<file path="config.mk">
export PLATFORM = ihp-sg13g2
export DESIGN_NAME = microcode_sequencer_flat
export DESIGN_NICKNAME = d
export VERILOG_FILES = /design/src/rtl/microcode_sequencer_if.sv /design/src/rtl/microcode_sequencer.sv /design/src/flat_wrapper.sv
export SDC_FILE = /design/constraint.sdc
export NUM_CORES = 1
export LEC_CHECK = 0
export BUFFER_PORTS_ARGS = -buffer_cell sg13g2_buf_4
export CORE_AREA = 18 18 81 84
export CTS_CLUSTER_DIAMETER = 150
export DETAILED_ROUTE_END_ITERATION = 7
export DIE_AREA = 0 0 99 102
export PLACE_DENSITY = 0.51
export SETUP_SLACK_MARGIN = 0.4
export SLEW_MARGIN = 20
export SYNTH_ARGS = -nofsm -noshare
export SYNTH_HDL_FRONTEND = slang
export SYNTH_SLANG_ARGS = --single-unit
</file>
<file path="constraint.sdc">
create_clock -name clk -period 1 [get_ports clk]
set_input_delay 0.15 -clock clk [delete_from_list [all_inputs] [get_ports clk]]
set_output_delay 0.15 -clock clk [all_outputs]
set_load 0.01 [all_outputs]
</file>
<file path="src/rtl/microcode_sequencer_if.sv">
// Interface between the microcode sequencer and its environment: the IR
// opcode, the control-decode feedback (RT), the front-panel controls, the
// asynchronous microcode ROM and the microinstruction handed to control
// decode.
interface microcode_sequencer_if #(
  parameter int OP_BITS = 8,
  parameter int T_BITS  = 3
);
  logic [OP_BITS-1:0]        opcode;
  logic                      rt;
  logic                      stall;
  logic                      run_mode;
  logic                      step_req;
  logic [OP_BITS+T_BITS-1:0] rom_addr;
  logic [15:0]               rom_data;
  logic [15:0]               uinstr;
  logic [T_BITS-1:0]         tstate;
  logic                      exec;
  logic                      instr_start;
  logic                      paused;

  // The sequencer itself.
  modport slave (
    input  opcode, rt, stall, run_mode, step_req, rom_data,
    output rom_addr, uinstr, tstate, exec, instr_start, paused
  );

  // The surrounding CPU, ROM and front panel.
  modport master (
    output opcode, rt, stall, run_mode, step_req, rom_data,
    input  rom_addr, uinstr, tstate, exec, instr_start, paused
  );
endinterface

</file>
<file path="src/rtl/microcode_sequencer.sv">
// Microcode sequencer: forms the ROM address from {opcode, tstate}, passes
// the ROM word to control decode (or a NOP when nothing should execute),
// owns the T-state counter and implements free-run / single-instruction
// step control for the front panel.
module microcode_sequencer #(
  parameter int          T_BITS   = 3,
  parameter int          OP_BITS  = 8,
  parameter logic [15:0] NOP_WORD = 16'h8000
) (
  input logic                   clk,
  input logic                   reset,
  microcode_sequencer_if.slave  bus
);

  typedef enum logic [1:0] {
    BOOT,
    RUN,
    PAUSED,
    STEP
  } state_e;

  localparam logic [T_BITS-1:0] T_LAST = '1;

  state_e            state_q, state_d;
  logic [T_BITS-1:0] tstate_q, tstate_d;
  logic              exec;
  logic              instr_done;
  logic              idle_boundary;

  // A microinstruction executes only in RUN/STEP, not stalled, not in reset.
  // instr_done marks the exec cycle after which the next T-state is 0.
  always_comb begin
    exec          = ((state_q == RUN) || (state_q == STEP)) && !bus.stall && !reset;
    instr_done    = exec && (bus.rt || (tstate_q == T_LAST));
    idle_boundary = !exec && (tstate_q == '0);
  end

  // Next-state and next-T-state logic; a stalled cycle holds everything so
  // the deferred microinstruction is re-presented exactly once.
  always_comb begin
    // NOTE: every output of this block is given a default first so no
    // branch can leave it unassigned and infer a latch.
    state_d  = state_q;
    tstate_d = tstate_q;

    if (exec) begin
      tstate_d = instr_done ? '0 : tstate_q + 1'b1;
    end

    unique case (state_q)
      BOOT:   state_d = bus.run_mode ? RUN : PAUSED;
      RUN: begin
        if (!bus.run_mode && (instr_done || idle_boundary)) begin
          state_d = PAUSED;
        end
      end
      PAUSED: begin
        if (bus.run_mode) begin
          state_d = RUN;
        end else if (bus.step_req) begin
          state_d = STEP;
        end
      end
      STEP: begin
        // step_req is deliberately not looked at here.
        if (instr_done) begin
          state_d = bus.run_mode ? RUN : PAUSED;
        end
      end
      default: state_d = BOOT;
    endcase
  end

  // State and T-state registers with synchronous reset.
  always_ff @(posedge clk) begin
    // NOTE: sequential state uses non-blocking assignments so every register
    // samples the pre-edge values, independent of statement order.
    if (reset) begin
      state_q  <= BOOT;
      tstate_q <= '0;
    end else begin
      state_q  <= state_d;
      tstate_q <= tstate_d;
    end
  end

  // The ROM path is purely combinational; the opcode is used live.
  assign bus.rom_addr    = {bus.opcode, tstate_q};
  assign bus.uinstr      = exec ? bus.rom_data : NOP_WORD;
  assign bus.tstate      = tstate_q;
  assign bus.exec        = exec;
  assign bus.instr_start = exec && (tstate_q == '0);
  assign bus.paused      = (state_q == PAUSED) && !reset;

endmodule
</file>
<file path="src/flat_wrapper.sv">
// flat-port wrapper written by rule: the top's interface ports become plain ports
module microcode_sequencer_flat 
#(
  parameter int          T_BITS   = 3,
  parameter int          OP_BITS  = 8,
  parameter logic [15:0] NOP_WORD = 16'h8000
)
  (clk, reset, bus_opcode, bus_rt, bus_stall, bus_run_mode, bus_step_req, bus_rom_data, bus_rom_addr, bus_uinstr, bus_tstate, bus_exec, bus_instr_start, bus_paused);
  microcode_sequencer_if #(.OP_BITS(OP_BITS), .T_BITS(T_BITS)) bus_i ();
  input logic clk;
  input logic reset;
  input wire logic [$bits(bus_i.opcode)-1:0] bus_opcode;
  input wire logic [$bits(bus_i.rt)-1:0] bus_rt;
  input wire logic [$bits(bus_i.stall)-1:0] bus_stall;
  input wire logic [$bits(bus_i.run_mode)-1:0] bus_run_mode;
  input wire logic [$bits(bus_i.step_req)-1:0] bus_step_req;
  input wire logic [$bits(bus_i.rom_data)-1:0] bus_rom_data;
  output wire logic [$bits(bus_i.rom_addr)-1:0] bus_rom_addr;
  output wire logic [$bits(bus_i.uinstr)-1:0] bus_uinstr;
  output wire logic [$bits(bus_i.tstate)-1:0] bus_tstate;
  output wire logic [$bits(bus_i.exec)-1:0] bus_exec;
  output wire logic [$bits(bus_i.instr_start)-1:0] bus_instr_start;
  output wire logic [$bits(bus_i.paused)-1:0] bus_paused;
  assign bus_i.opcode = bus_opcode;
  assign bus_i.rt = bus_rt;
  assign bus_i.stall = bus_stall;
  assign bus_i.run_mode = bus_run_mode;
  assign bus_i.step_req = bus_step_req;
  assign bus_i.rom_data = bus_rom_data;
  assign bus_rom_addr = bus_i.rom_addr;
  assign bus_uinstr = bus_i.uinstr;
  assign bus_tstate = bus_i.tstate;
  assign bus_exec = bus_i.exec;
  assign bus_instr_start = bus_i.instr_start;
  assign bus_paused = bus_i.paused;
  microcode_sequencer #(.T_BITS(T_BITS), .OP_BITS(OP_BITS), .NOP_WORD(NOP_WORD)) u_core (.clk(clk), .reset(reset), .bus(bus_i));
endmodule
</file>
After elaboration in Yosys (flattened, before gate mapping)
Index checks and enable logic that the tools add are counted.
{ "word_totals": {"reg_bits": 5, "word_cells": 35} }
{ "op_classes": {"add_sub_neg": 1, "n_eq_ne": 7, "mux": 8, "n_reduce_logical": 17} }
{ "op_table": {"columns": ["operator", "n"], "rows": [
  ["two-way mux 16 bit", 1],
  ["two-way mux 2 bit", 5],
  ["case mux 2 bit (4 select lines)", 1],
  ["logical AND 1 bit", 7],
  ["== test 2 bit, second input constant", 2],
  ["logical NOT 1 bit", 4],
  ["adder 3 x 1 -> 3 bit, second input constant", 1],
  ["== test 3 bit, second input constant", 1],
  ["logical NOT 3 bit", 1],
  ["logical OR 1 bit", 3],
  ["two-way mux 3 bit", 1],
  ["inequality test 3 bit, second input constant", 1],
  ["AND reduction 3 bit", 1],
  ["== test 2 x 1 -> 1 bit, second input constant", 1],
  ["logical NOT 2 bit", 1],
  ["inequality test 2 x 1 -> 1 bit, second input constant", 1],
  ["inequality test 2 bit, second input constant", 1]
]} }

Logic depth before layout (Yosys ltp)
Gate-level depths: netlist of run 1.
{ "logic_depth": {"depth_word": 10, "ltp_mapped": 6, "depth_no_buf": 6} }

Worst setup path before layout of run 1
No wires, ideal clock.
{ "synth_path": {"kind": "reg-to-reg", "from": "reg u_core.tstate_q[2], in the netlist u_core.bus.tstate[2]", "to": "reg u_core.state_q[1]", "setup_ps": 122, "arrival_ps": 738, "required_time_ps": 878, "path_slack_ps": 141, "path_stages_with_launch": 5, "path_buffers": 0, "synth_period_minus_slack_ps": 859, "cell_sequence": "dfrbpq_1 -> nor4_1 -> a21oi_1 -> o21ai_1 -> mux2_1"} }
{ "synth_via": {"elab_chain_len": 7, "elab_cells_between_ends": 10} }
{ "synth_lines": {"columns": ["element", "line_no", "source"], "rows": [
  ["start, declared", "microcode_sequencer.sv:25", "logic [T_BITS-1:0] tstate_q, tstate_d;"],
  ["start signal, assigned", "microcode_sequencer.sv:83", "tstate_q <= tstate_d;"],
  ["== test 3 bit", "microcode_sequencer.sv:34", "instr_done = exec && (bus.rt || (tstate_q == T_LAST));"],
  ["logical OR 1 bit", "microcode_sequencer.sv:34", null],
  ["logical AND 1 bit", "microcode_sequencer.sv:34", null],
  ["logical OR 1 bit", "microcode_sequencer.sv:53", "if (!bus.run_mode && (instr_done || idle_boundary)) begin"],
  ["logical AND 1 bit", "microcode_sequencer.sv:53", null],
  ["inequality test 2 bit (no line)", null, null],
  ["AND reduction 3 bit (no line) (*)", null, null],
  ["end signal, assigned", "microcode_sequencer.sv:82", "state_q <= state_d;"],
  ["end, declared", "microcode_sequencer.sv:24", "state_e state_q, state_d;"]
]} }
Mark *: on every way between the ends. The rest lies on a longest branch, timed or not.
A chain may end at the register's enable or synchronous reset.

Final worst setup path of run 1
{ "layout_path": {"from": "reg u_core.state_q[0]", "to": "out bus_uinstr[13]"} }
{ "layout_via": {"elab_chain_len": 5, "elab_cells_between_ends": 6} }
{ "layout_lines": {"columns": ["element", "line_no", "source"], "rows": [
  ["== test 2 x 1 -> 1 bit / == test 2 bit (equally long branches)", "microcode_sequencer.sv:33", "exec = ((state_q == RUN) || (state_q == STEP)) && !bus.stall && !reset;"],
  ["logical OR 1 bit (*)", "microcode_sequencer.sv:33", null],
  ["logical AND 1 bit (*) (2 in series)", "microcode_sequencer.sv:33", null],
  ["two-way mux 16 bit (*)", "microcode_sequencer.sv:89", "assign bus.uinstr = exec ? bus.rom_data : NOP_WORD;"],
  ["end, declared", "flat_wrapper.sv:19", "output wire logic [$bits(bus_i.uinstr)-1:0] bus_uinstr;"]
]} }
Marks and branches as above.

==> reports/qor.txt, run 1 <==
Cells after Synth = 67
antenna violations before repair = 0
IO Count = 63
Initial Utilization = 0.2023
Detail Placement HPWL = 2624 um
max-slew violations = 0
CP cell instances = nor2b_2 > nand2b_2 > inv_4 > buf_8 > and2_2 > buf_8
leak pwr = 154.6 nW
vias in the first global route = 581
grt Metal3 use = 0.07432
Core ar. = 4010 sq um
fmax = 991.7 MHz
clock sink total = 5
delay-heaviest family, CP = simple AND/OR/NAND/NOR gates
CTS tree = built
vias = 613
Wirelength per Cell = 25.79 um
reg2reg start = u_core.state_q[0]
worst-path fanout max = 8
Crit-path slowest cell = dfrbpq_1
latest clock arrival within the worst-skew pair = 0.15 ns
Die W = 99 um
H-tree levels = 1
Worst-Margin Slew = 0.1523 ns
clk_skew = 0.007012 ns
ant diodes = 0
endpoints failing hold = 0
final WL = 3378 um
CTS buffer count = 3
clock root cell = buf_2
Seq/Total Area, Yosys = 0.3020
Int Pwr = 455.6 uW
RePlAce Congestion = 0.4839
max-fanout violation count = 0
first-pass GRT wire length = 4564 um
Avg Vias per Cell = 4.679
Syn-to-layout area delta = 132.2%
failing checks = setup timing
worst path required time = 0.85 ns
R2R setup slack = 0 ns
commonest non-fill, non-tap cell in the layout = buf_4
clock share of power = 0.206
Mapped Area = 811.0 sq um
Compound-Gate Fraction of Synth Area = 0.1230
XOR/XNOR Fraction of Synth Area = 0
MaxCap Viol Count = 0
clock tree buffer depth = 2
Min-Delay Path Class = in -> reg
crit path launch type = flip-flop
die area = 10100 sq um
WP depth = 6
RSZ-0062 raised after global routing = true
Worst Setup EP = bus_uinstr[13]
WS Path Type = reg -> out
Metal2 Track Usage GR = 0.09826
YS warnings = 1
FILL cells = 255
syn_area_per_cell = 12.11 sq um
Metal4 Use GR = 0
Max VDD drop = 0.005209 V
period utilization = 1.008
outcome = finished, violations left
Worst Path Arrival = 0.86 ns
Combinational Power Share = 0.299
# nets final = 162
count of cell types in the netlist = 21
post-route setup slack = -0.008372 ns
hold_ws = 0.1560 ns
num rows = 17
GR Overflow Total = 0
total chip power = 573.7 uW
CTS hold repair buffers = 0
tap cells = 0
CP endpoint kind = output port
mux contribution to synthesized area = 0.02237
first-pass iteration count of the detailed router = 4
commonest cells after routing, fill and taps aside = buf_4 (30), buf_8 (21), and2_1 (15)
#FFs+latches synth = 5
antenna viol nets, final = 0
Tot GR Track Use = 0.04266
share of layout cells above drive strength 1 = 0.5649
RR Endpoint = u_core.state_q[1]
Die H = 102 um
gr busiest metal = Metal2
Worst path most repeated cell = buf_8
post-route core utilization = 0.4697
NetSw = 117.9 uW
Final setup viols = 8
Crit. Startpoint = u_core.state_q[0]
Post-route DRC = 0
CP max stage delay = 0.19 ns
Setup WS pre-CTS = 0.08027 ns
Sw Share = 0.2056
PwrDens = 304.6 nW/um^2
Reg2Reg Depth = 6
Slew headroom = 0.9393
largest net degree at the start of global routing = 9
WP buf/inv = 3
largest family of logic cells by synthesized area = simple AND/OR/NAND/NOR gates
Clock Pin Slew Worst Setup and Hold Paths = 0.04 ns
post-route insts no fill = 131
simple-gate share of the synthesized area = 0.3938
Flop pwr share = 0.494
final worst path period need = 1.008 ns
DP Cell Count = 108
PortBufs = 46
initial DRC count = 42
## area by class of cell
cell class                      count  area, sq um  area share
Clock inverter                      1        5.443    0.002890
Sequential cell                     5        252.2      0.1339
Tie cell                            5        36.29     0.01927
Inverter                            3        27.22     0.01445
Multi-Input combinational cell     46        473.6      0.2514
Clock buffer                        3        27.22     0.01445
Timing Repair Buffer               68         1061      0.5636
## per-layer routing
| layer | vias to the layer above | routed length, um | share of wire |
|---|---|---|---|
| Metal3 | 10 | 1681 | 0.50 |
| Metal1 | 335 | - | - |
| Metal4 | 0 | 39 | 0.012 |
| Metal2 | 268 | 1658 | 0.49 |
| Metal5 | - | 0 | 0 |
## power by group through the flow
stage	registers [mW]	clock network (mW)	logic [mW]
after floorplan	0.286	0	0.0556
after global placement	0.286	0	0.130
after detailed placement	0.286	0	0.130
after CTS	0.283	0.125	0.148
after global routing	0.283	0.135	0.184
final	0.284	0.118	0.172
## stage by stage
step	area, sq um	setup TNS [ns]
4_1_cts	1667	0
3_3_place_gp	1484	0
3_5_place_dp	1484	0
5_1_grt	1883	-0.9165
2_1_floorplan	865.5	0
6_report	1883	-0.03621
## state kept, by name, summed over array words and instances (netlist names)
register and flops:
u_core.bus.tstate 3, u_core.state_q 2
## how the worst min path moves through the flow
stage                        startpoint              endpoint  slack, ns  cells past startpoint
final                             reset  u_core.bus.tstate[0]       0.16                      2
after global routing              reset  u_core.bus.tstate[0]       0.15                      2
after CTS                         reset  u_core.bus.tstate[0]       0.15                      2
after detailed placement  bus_opcode[5]       bus_rom_addr[8]       0.30                      0
after global placement    bus_opcode[5]       bus_rom_addr[8]       0.30                      0
after floorplan                   reset  u_core.bus.tstate[0]       0.20                      1
## cells by family after synthesis
logic type,after synthesis
muxes,1
buffers and inverters,15
and+or+nand+nor,35
other,1
DFF,5
AOI/OAI and AO/OA,10
## repair_timing
| action | CTS | global route |
|---|---|---|
| setup buffers | 9 | 10 |
| endpoints found under the setup margin | 30 | 30 |
| resized for setup | 15 | 20 |
| pin swaps | 2 | 2 |
## cell usage after synthesis, drive strengths merged
master	instances	area (sq um)
and2	17	154.2
buf	12	103.4
nor2	6	43.55
dfrbpq	5	244.9
o21ai	4	36.29
a21oi	3	27.22
inv	3	18.14
nand2	3	21.77
nor2b	3	30.84
a22oi	2	21.70
nand2b	2	23.59
nor4	2	21.77
a221oi	1	14.52
mux2	1	18.14
nor3	1	9.072
or3	1	14.52
tiehi	1	7.258
Note: power is estimated with default switching activity, not from simulation.
==> run 2: changes to the inputs <==
Settings changed: SETUP_SLACK_MARGIN 0.4 to unset.
==> run 2 against run 1 <==
- the run still ends with setup timing unresolved
- maximum frequency down 0.22%
- clock power hardly changed
- register-to-register slack improved by 0.03 ns
- sequential power hardly changed
- global-route usage shrank 0.46 points
- sequential share of layout area rose by 1.2 points
- critical endpoint is now bus_uinstr[14]
- cell count fell by 6.9%
- setup slack got worse by 0.0022 ns
- design area fell by 11%
==> reports/qor.txt, run 2 (synthesis gave the netlist of run 1 again) <==
outcome = finished, violations left
failing checks = setup timing
top routing layer used = Metal4
antenna viol nets, final = 0 (unchanged)
antenna violations before repair = 0 (unchanged)
latest clock arrival within the worst-skew pair = 0.15 ns (about the same)
IO Count = 63 (unchanged)
reg2reg start = u_core.state_q[0]
total chip power = 549.9 uW (-4.2%)
Slew headroom = 0.9048 (-0.03451)
post-route core utilization = 0.4199 (-0.04977)
Final setup viols = 13 (+5)
worst path required time = 0.85 ns (about the same)
commonest non-fill, non-tap cell in the layout = buf_4
CTS buffer count = 3 (unchanged)
Int Pwr = 438.9 uW (-3.7%)
clock sink total = 5 (unchanged)
max-slew violations = 0 (unchanged)
endpoints failing hold = 0 (unchanged)
leak pwr = 163.7 nW (+5.9%)
CTS tree = built
die area = 10100 sq um (unchanged)
clock root cell = buf_2
Worst Min Path Start = reset
commonest cells after routing, fill and taps aside = buf_4 (34), and2_1 (16), buf_8 (14)
NetSw = 110.8 uW (-6.1%)
largest net degree at the start of global routing = 9 (unchanged)
H-tree levels = 1 (unchanged)
final instance area = 1684 sq um (-11%)
clock tree buffer depth = 2 (unchanged)
clk_skew = 0.006685 ns (-0.0003268 ns)
GR Overflow Total = 0 (unchanged)
Die H = 102 um (unchanged)
Crit. Startpoint = u_core.state_q[0]
Syn-to-layout area delta = 107.6%
Tot GR Track Use = 0.03807 (-0.004589)
Wirelength per Cell = 24.10 um (-6.5%)
vias in the first global route = 582 (+0.17%)
Metal2 WL = 1250 um (-25%)
CTS hold repair buffers = 0 (unchanged)
period utilization = 1.011 (+0.002229)
Min-Delay Path Class = in -> reg
share of layout cells above drive strength 1 = 0.4672 (-0.09767)
PwrDens = 326.6 nW/um^2 (+7.2%)
max-fanout violation count = 0 (unchanged)
tap cells = 0 (unchanged)
WL Metal4 = 27 um (-31%)
ant diodes = 0 (unchanged)
Detail Placement HPWL = 2462 um (-6.2%)
RSZ-0062 raised after global routing = true
Core ar. = 4010 sq um (unchanged)
# nets final = 153 (-5.6%)
Die W = 99 um (unchanged)
Worst Path Arrival = 0.86 ns (about the same)
crit path launch type = flip-flop
Clock Pin Slew Worst Setup and Hold Paths = 0.04 ns (about the same)
placed inst area = 1452 sq um (-2.2%)
WS Path Type = reg -> out
vias = 605 (-1.3%)
fmax = 989.5 MHz (-0.22%)
clock share of power = 0.215 (+0.009)
R2R setup slack = 0.03 ns (+0.03 ns)
Max VDD drop = 0.002869 V (-45%)
worst-path fanout max = 8 (unchanged)
CP endpoint kind = output port
Avg Vias per Cell = 4.959 (+6.0%)
RePlAce Congestion = 0.5050 (+4.4%)
Post-route DRC = 0 (unchanged)
WL Metal3 = 1662 um (-1.1%)
final worst path period need = 1.011 ns (+0.002229 ns)
first-pass iteration count of the detailed router = 4 (unchanged)
max reg flops = 3 (unchanged)
initial DRC count = 38 (-9.5%)
post-route setup slack = -0.01060 ns (-0.002229 ns)
Combinational Power Share = 0.274 (-0.025)
Initial Utilization = 0.2023 (unchanged)
PortBufs = 46 (unchanged)
final WL = 2940 um (-13%)
MaxCap Viol Count = 0 (unchanged)
Worst-Margin Slew = 0.2388 ns (+0.08652 ns)
num rows = 17 (unchanged)
first-pass GRT wire length = 4140 um (-9.3%)
Sw Share = 0.2015 (-0.004091)
Flop pwr share = 0.511 (+0.017)
-- run 2: area by class of cell --
| cell class | instances | area, sq um |
|---|---|---|
| fill | 255 | 2326 |
| timing repair buffer | 59 | 903.6 |
| multi-input combinational | 46 | 444.5 |
| sequential | 5 | 244.9 |
| tie | 5 | 36.29 |
| clock buffer | 3 | 27.22 |
| inverter | 3 | 21.77 |
| clock inverter | 1 | 5.443 |
-- run 2: critical path, cell delays in order (launching register included) --
cell and delay (ns):
dfrbpq_1 0.18, nor2b_2 0.12, nand2b_2 0.09, inv_4 0.05
buf_8 0.08, and2_1 0.10, buf_8 0.08
-- run 2: power by group through the flow --
| stage | clock (mW) | combinational (mW) | sequential [mW] |
|---|---|---|---|
| 6_report | 0.118 | 0.150 | 0.281 |
| 2_1_floorplan | 0 | 0.0544 | 0.285 |
| 3_3_place_gp | 0 | 0.125 | 0.285 |
| 5_1_grt | 0.136 | 0.161 | 0.281 |
| 3_5_place_dp | 0 | 0.125 | 0.285 |
| 4_1_cts | 0.121 | 0.135 | 0.281 |
-- run 2: what timing repair did --
item / CTS / global route
pin swaps: 0 / 10
gates resized for setup: 5 / 14
setup buffers: 5 / 3
setup endpoints to repair: 17 / 17
-- run 2: through the flow --
stage	hold slack, ns	std cells	setup TNS [ns]	setup WS (ns)
2_1_floorplan	0.2027	71	0	0.1406
3_3_place_gp	0.3000	111	0	0.07592
3_5_place_dp	0.3000	111	0	0.08082
4_1_cts	0.1572	120	0	0.002637
5_1_grt	0.1524	122	-0.9601	-0.07688
6_report	0.1557	122	-0.04341	-0.01060
-- run 2: layer usage --
metal / vias to the layer above / GRT usage
Metal2: 275 / 0.07569
Metal1: 318 / -
Metal5: - / 0
Metal4: 0 / 0.0004701
Metal3: 12 / 0.07544
-- run 2: worst paths after layout --
kind / endpoint / depth (start not counted)
min: u_core.bus.tstate[2] / 2
min reg2reg: u_core.state_q[0] / 2
max: bus_uinstr[14] / 6
max reg2reg: u_core.state_q[1] / 6
==> run 3: changes to the inputs <==
==> constraint.sdc (replaced) <==
create_clock -name clk -period 1 [get_ports clk]
set_input_delay 0.1 -clock clk [delete_from_list [all_inputs] [get_ports clk]]
set_output_delay 0.1 -clock clk [all_outputs]
set_load 0.01 [all_outputs]
==> run 3 against run 2 <==
- the run still ends with setup timing unresolved
- clock power about the same
- design area up 1.6%
- setup slack better by 0.00092 ns
- die area unchanged
- cell count unchanged
- via count down 6.9%
- maximum frequency about the same
- count of clock-buffer cells in the layout unchanged
- flip-flop and latch count unchanged
- non-clock buffer count unchanged
- combinational power about the same
- global-route usage up 0.073 points
- critical path type unchanged
- largest cell class unchanged
==> reports/qor.txt, run 3 (synthesis gave the netlist of run 1 again) <==
leak pwr = 163.7 nW (about the same)
WL Metal4 = 13 um (-52%)
Final setup viols = 1 (-12)
crit path launch type = flip-flop
period utilization = 1.010 (about the same)
Flop pwr share = 0.513 (+0.002)
GR Overflow Total = 0 (unchanged)
antenna violations before repair = 0 (unchanged)
Die W = 99 um (unchanged)
final worst path period need = 1.010 ns (-0.0009153 ns)
worst path required time = 0.90 ns (+0.05 ns)
Core ar. = 4010 sq um (unchanged)
latest clock arrival within the worst-skew pair = 0.14 ns (about the same)
CP cell instances = nor2b_2 > nand2b_2 > buf_8 > nor4_2 > buf_4
CTS tree = built
NetSw = 109.1 uW (-1.5%)
failing checks = setup timing
FILL cells = 252 (-1.2%)
Multi-input gate area = 455.4 sq um (+2.4%)
clock share of power = 0.210 (-0.005)
FF+latch area = 246.8 sq um (+0.74%)
post-route setup slack = -0.009686 ns (+0.0009152 ns)
WS Path Type = reg -> out
Min-Delay Path Class = in -> reg
max-slew violations = 0 (unchanged)
Max VDD drop = 0.001722 V (-40%)
Avg Vias per Cell = 4.615 (-6.9%)
Post-route DRC = 0 (unchanged)
Int Pwr = 442.1 uW (+0.74%)
max-fanout violation count = 0 (unchanged)
vias = 563 (-6.9%)
initial DRC count = 25 (-34%)
worst-path fanout max = 3 (-5)
largest net degree at the start of global routing = 9 (unchanged)
RePlAce Congestion = 0.5041 (-0.18%)
Crit-path slowest cell = dfrbpq_2
antenna viol nets, final = 0 (unchanged)
Combinational Power Share = 0.277 (+0.003)
max reg flops = 3 (unchanged)
clk_skew = 0.002781 ns (-0.003904 ns)
PortBufs = 46 (unchanged)
first-pass iteration count of the detailed router = 4 (unchanged)
Syn-to-layout area delta = 111.0%
Wirelength per Cell = 24.49 um (+1.6%)
first-pass GRT wire length = 4212 um (+1.7%)
die area = 10100 sq um (unchanged)
CP max stage delay = 0.19 ns (about the same)
vias in the first global route = 572 (-1.7%)
Worst-Margin Slew = 0.2664 ns (+0.02760 ns)
ant diodes = 0 (unchanged)
DP Cell Count = 110 (-0.90%)
num rows = 17 (unchanged)
H-tree levels = 1 (unchanged)
endpoints failing hold = 0 (unchanged)
CTS buffer count = 3 (unchanged)
Tot GR Track Use = 0.03880 (+0.0007301)
commonest non-fill, non-tap cell in the layout = buf_4
PwrDens = 322.3 nW/um^2 (-1.3%)
Die H = 102 um (unchanged)
clock tree buffer depth = 2 (unchanged)
hold_ws = 0.1051 ns (-0.05066 ns)
Slew headroom = 0.8938 (-0.01100)
RSZ-0062 raised after global routing = true
Metal2 WL = 1354 um (+8.3%)
post-route insts no fill = 122 (unchanged)
Initial Utilization = 0.2023 (unchanged)
WL Metal3 = 1619 um (-2.6%)
# nets final = 153 (unchanged)
MaxCap Viol Count = 0 (unchanged)
fmax = 990.4 MHz (about the same)
outcome = finished, violations left
CP endpoint kind = output port
Worst Path Arrival = 0.91 ns (+0.05 ns)
final WL = 2988 um (+1.6%)
IO Count = 63 (unchanged)
Setup WS pre-CTS = 0.06912 ns (-0.01171 ns)
clock root cell = buf_2
Detail Placement HPWL = 2528 um (+2.7%)
share of layout cells above drive strength 1 = 0.5000 (+0.03279)
clock sink total = 5 (unchanged)
CTS hold repair buffers = 0 (unchanged)
Sw Share = 0.1979 (-0.003605)
tap cells = 0 (unchanged)
commonest cells after routing, fill and taps aside = buf_4 (36), and2_1 (16), buf_8 (14)
Clock Pin Slew Worst Setup and Hold Paths = 0.04 ns (about the same)
==> run 3: final timing paths <==
path,endpoint,from,cells past startpoint,slack (ns)
worst min register to register,u_core.state_q[0],u_core.state_q[1],2,0.33
worst min-delay path,u_core.bus.tstate[0],reset,2,0.11
worst max register to register,u_core.state_q[1],u_core.state_q[0],6,0
worst max-delay path,bus_instr_start,u_core.state_q[0],5,-0.01
==> run 3: cell type report <==
class,instances,area share
repair buffers,59,0.5366
multi-input cells,46,0.2662
flip-flops and latches,5,0.1442
tie cells,5,0.02121
clock buffers,3,0.01591
inverters,3,0.01273
clock inverters,1,0.003181
==> run 3: layer usage <==
metal,share of wire,vias to the layer above,GRT usage
Metal5,0,-,0
Metal4,0.0044,0,0.0004701
Metal3,0.54,6,0.07395
Metal2,0.45,241,0.08087
Metal1,-,316,-
==> run 3: power by group through the flow <==
stage / sequential, mW / clock (mW) / combinational, mW
2_1_floorplan: 0.285 / 0 / 0.0544
3_3_place_gp: 0.285 / 0 / 0.127
3_5_place_dp: 0.285 / 0 / 0.128
4_1_cts: 0.282 / 0.118 / 0.133
5_1_grt: 0.283 / 0.128 / 0.164
6_report: 0.283 / 0.116 / 0.153
==> run 3: stage by stage <==
stage / power, mW / cell area, sq um / utilization / TNS, ns
after floorplan: 0.3391 / 840.1 / - / 0
after CTS: 0.5327 / 1546 / 0.3855 / 0
after global routing: 0.5756 / 1711 / 0.4267 / -0.4760
after detailed placement: 0.4126 / 1464 / 0.3652 / 0
final: 0.5514 / 1711 / 0.4267 / -0.009686
after global placement: 0.4119 / 1464 / 0.3652 / 0
==> run 3: what timing repair did <==
action,4_1_cts,5_1_grt
setup endpoints to repair,16,17
setup buffers,4,4
gates resized for setup,2,18
pin swaps,0,11
==> run 3: worst max-delay path, delay by kind of cell (launching register included) <==
| kind | cells | cell delay, ns |
|---|---|---|
| and+or+nand+nor | 3 | 0.34 |
| DFF | 1 | 0.19 |
| buffers and inverters | 2 | 0.24 |
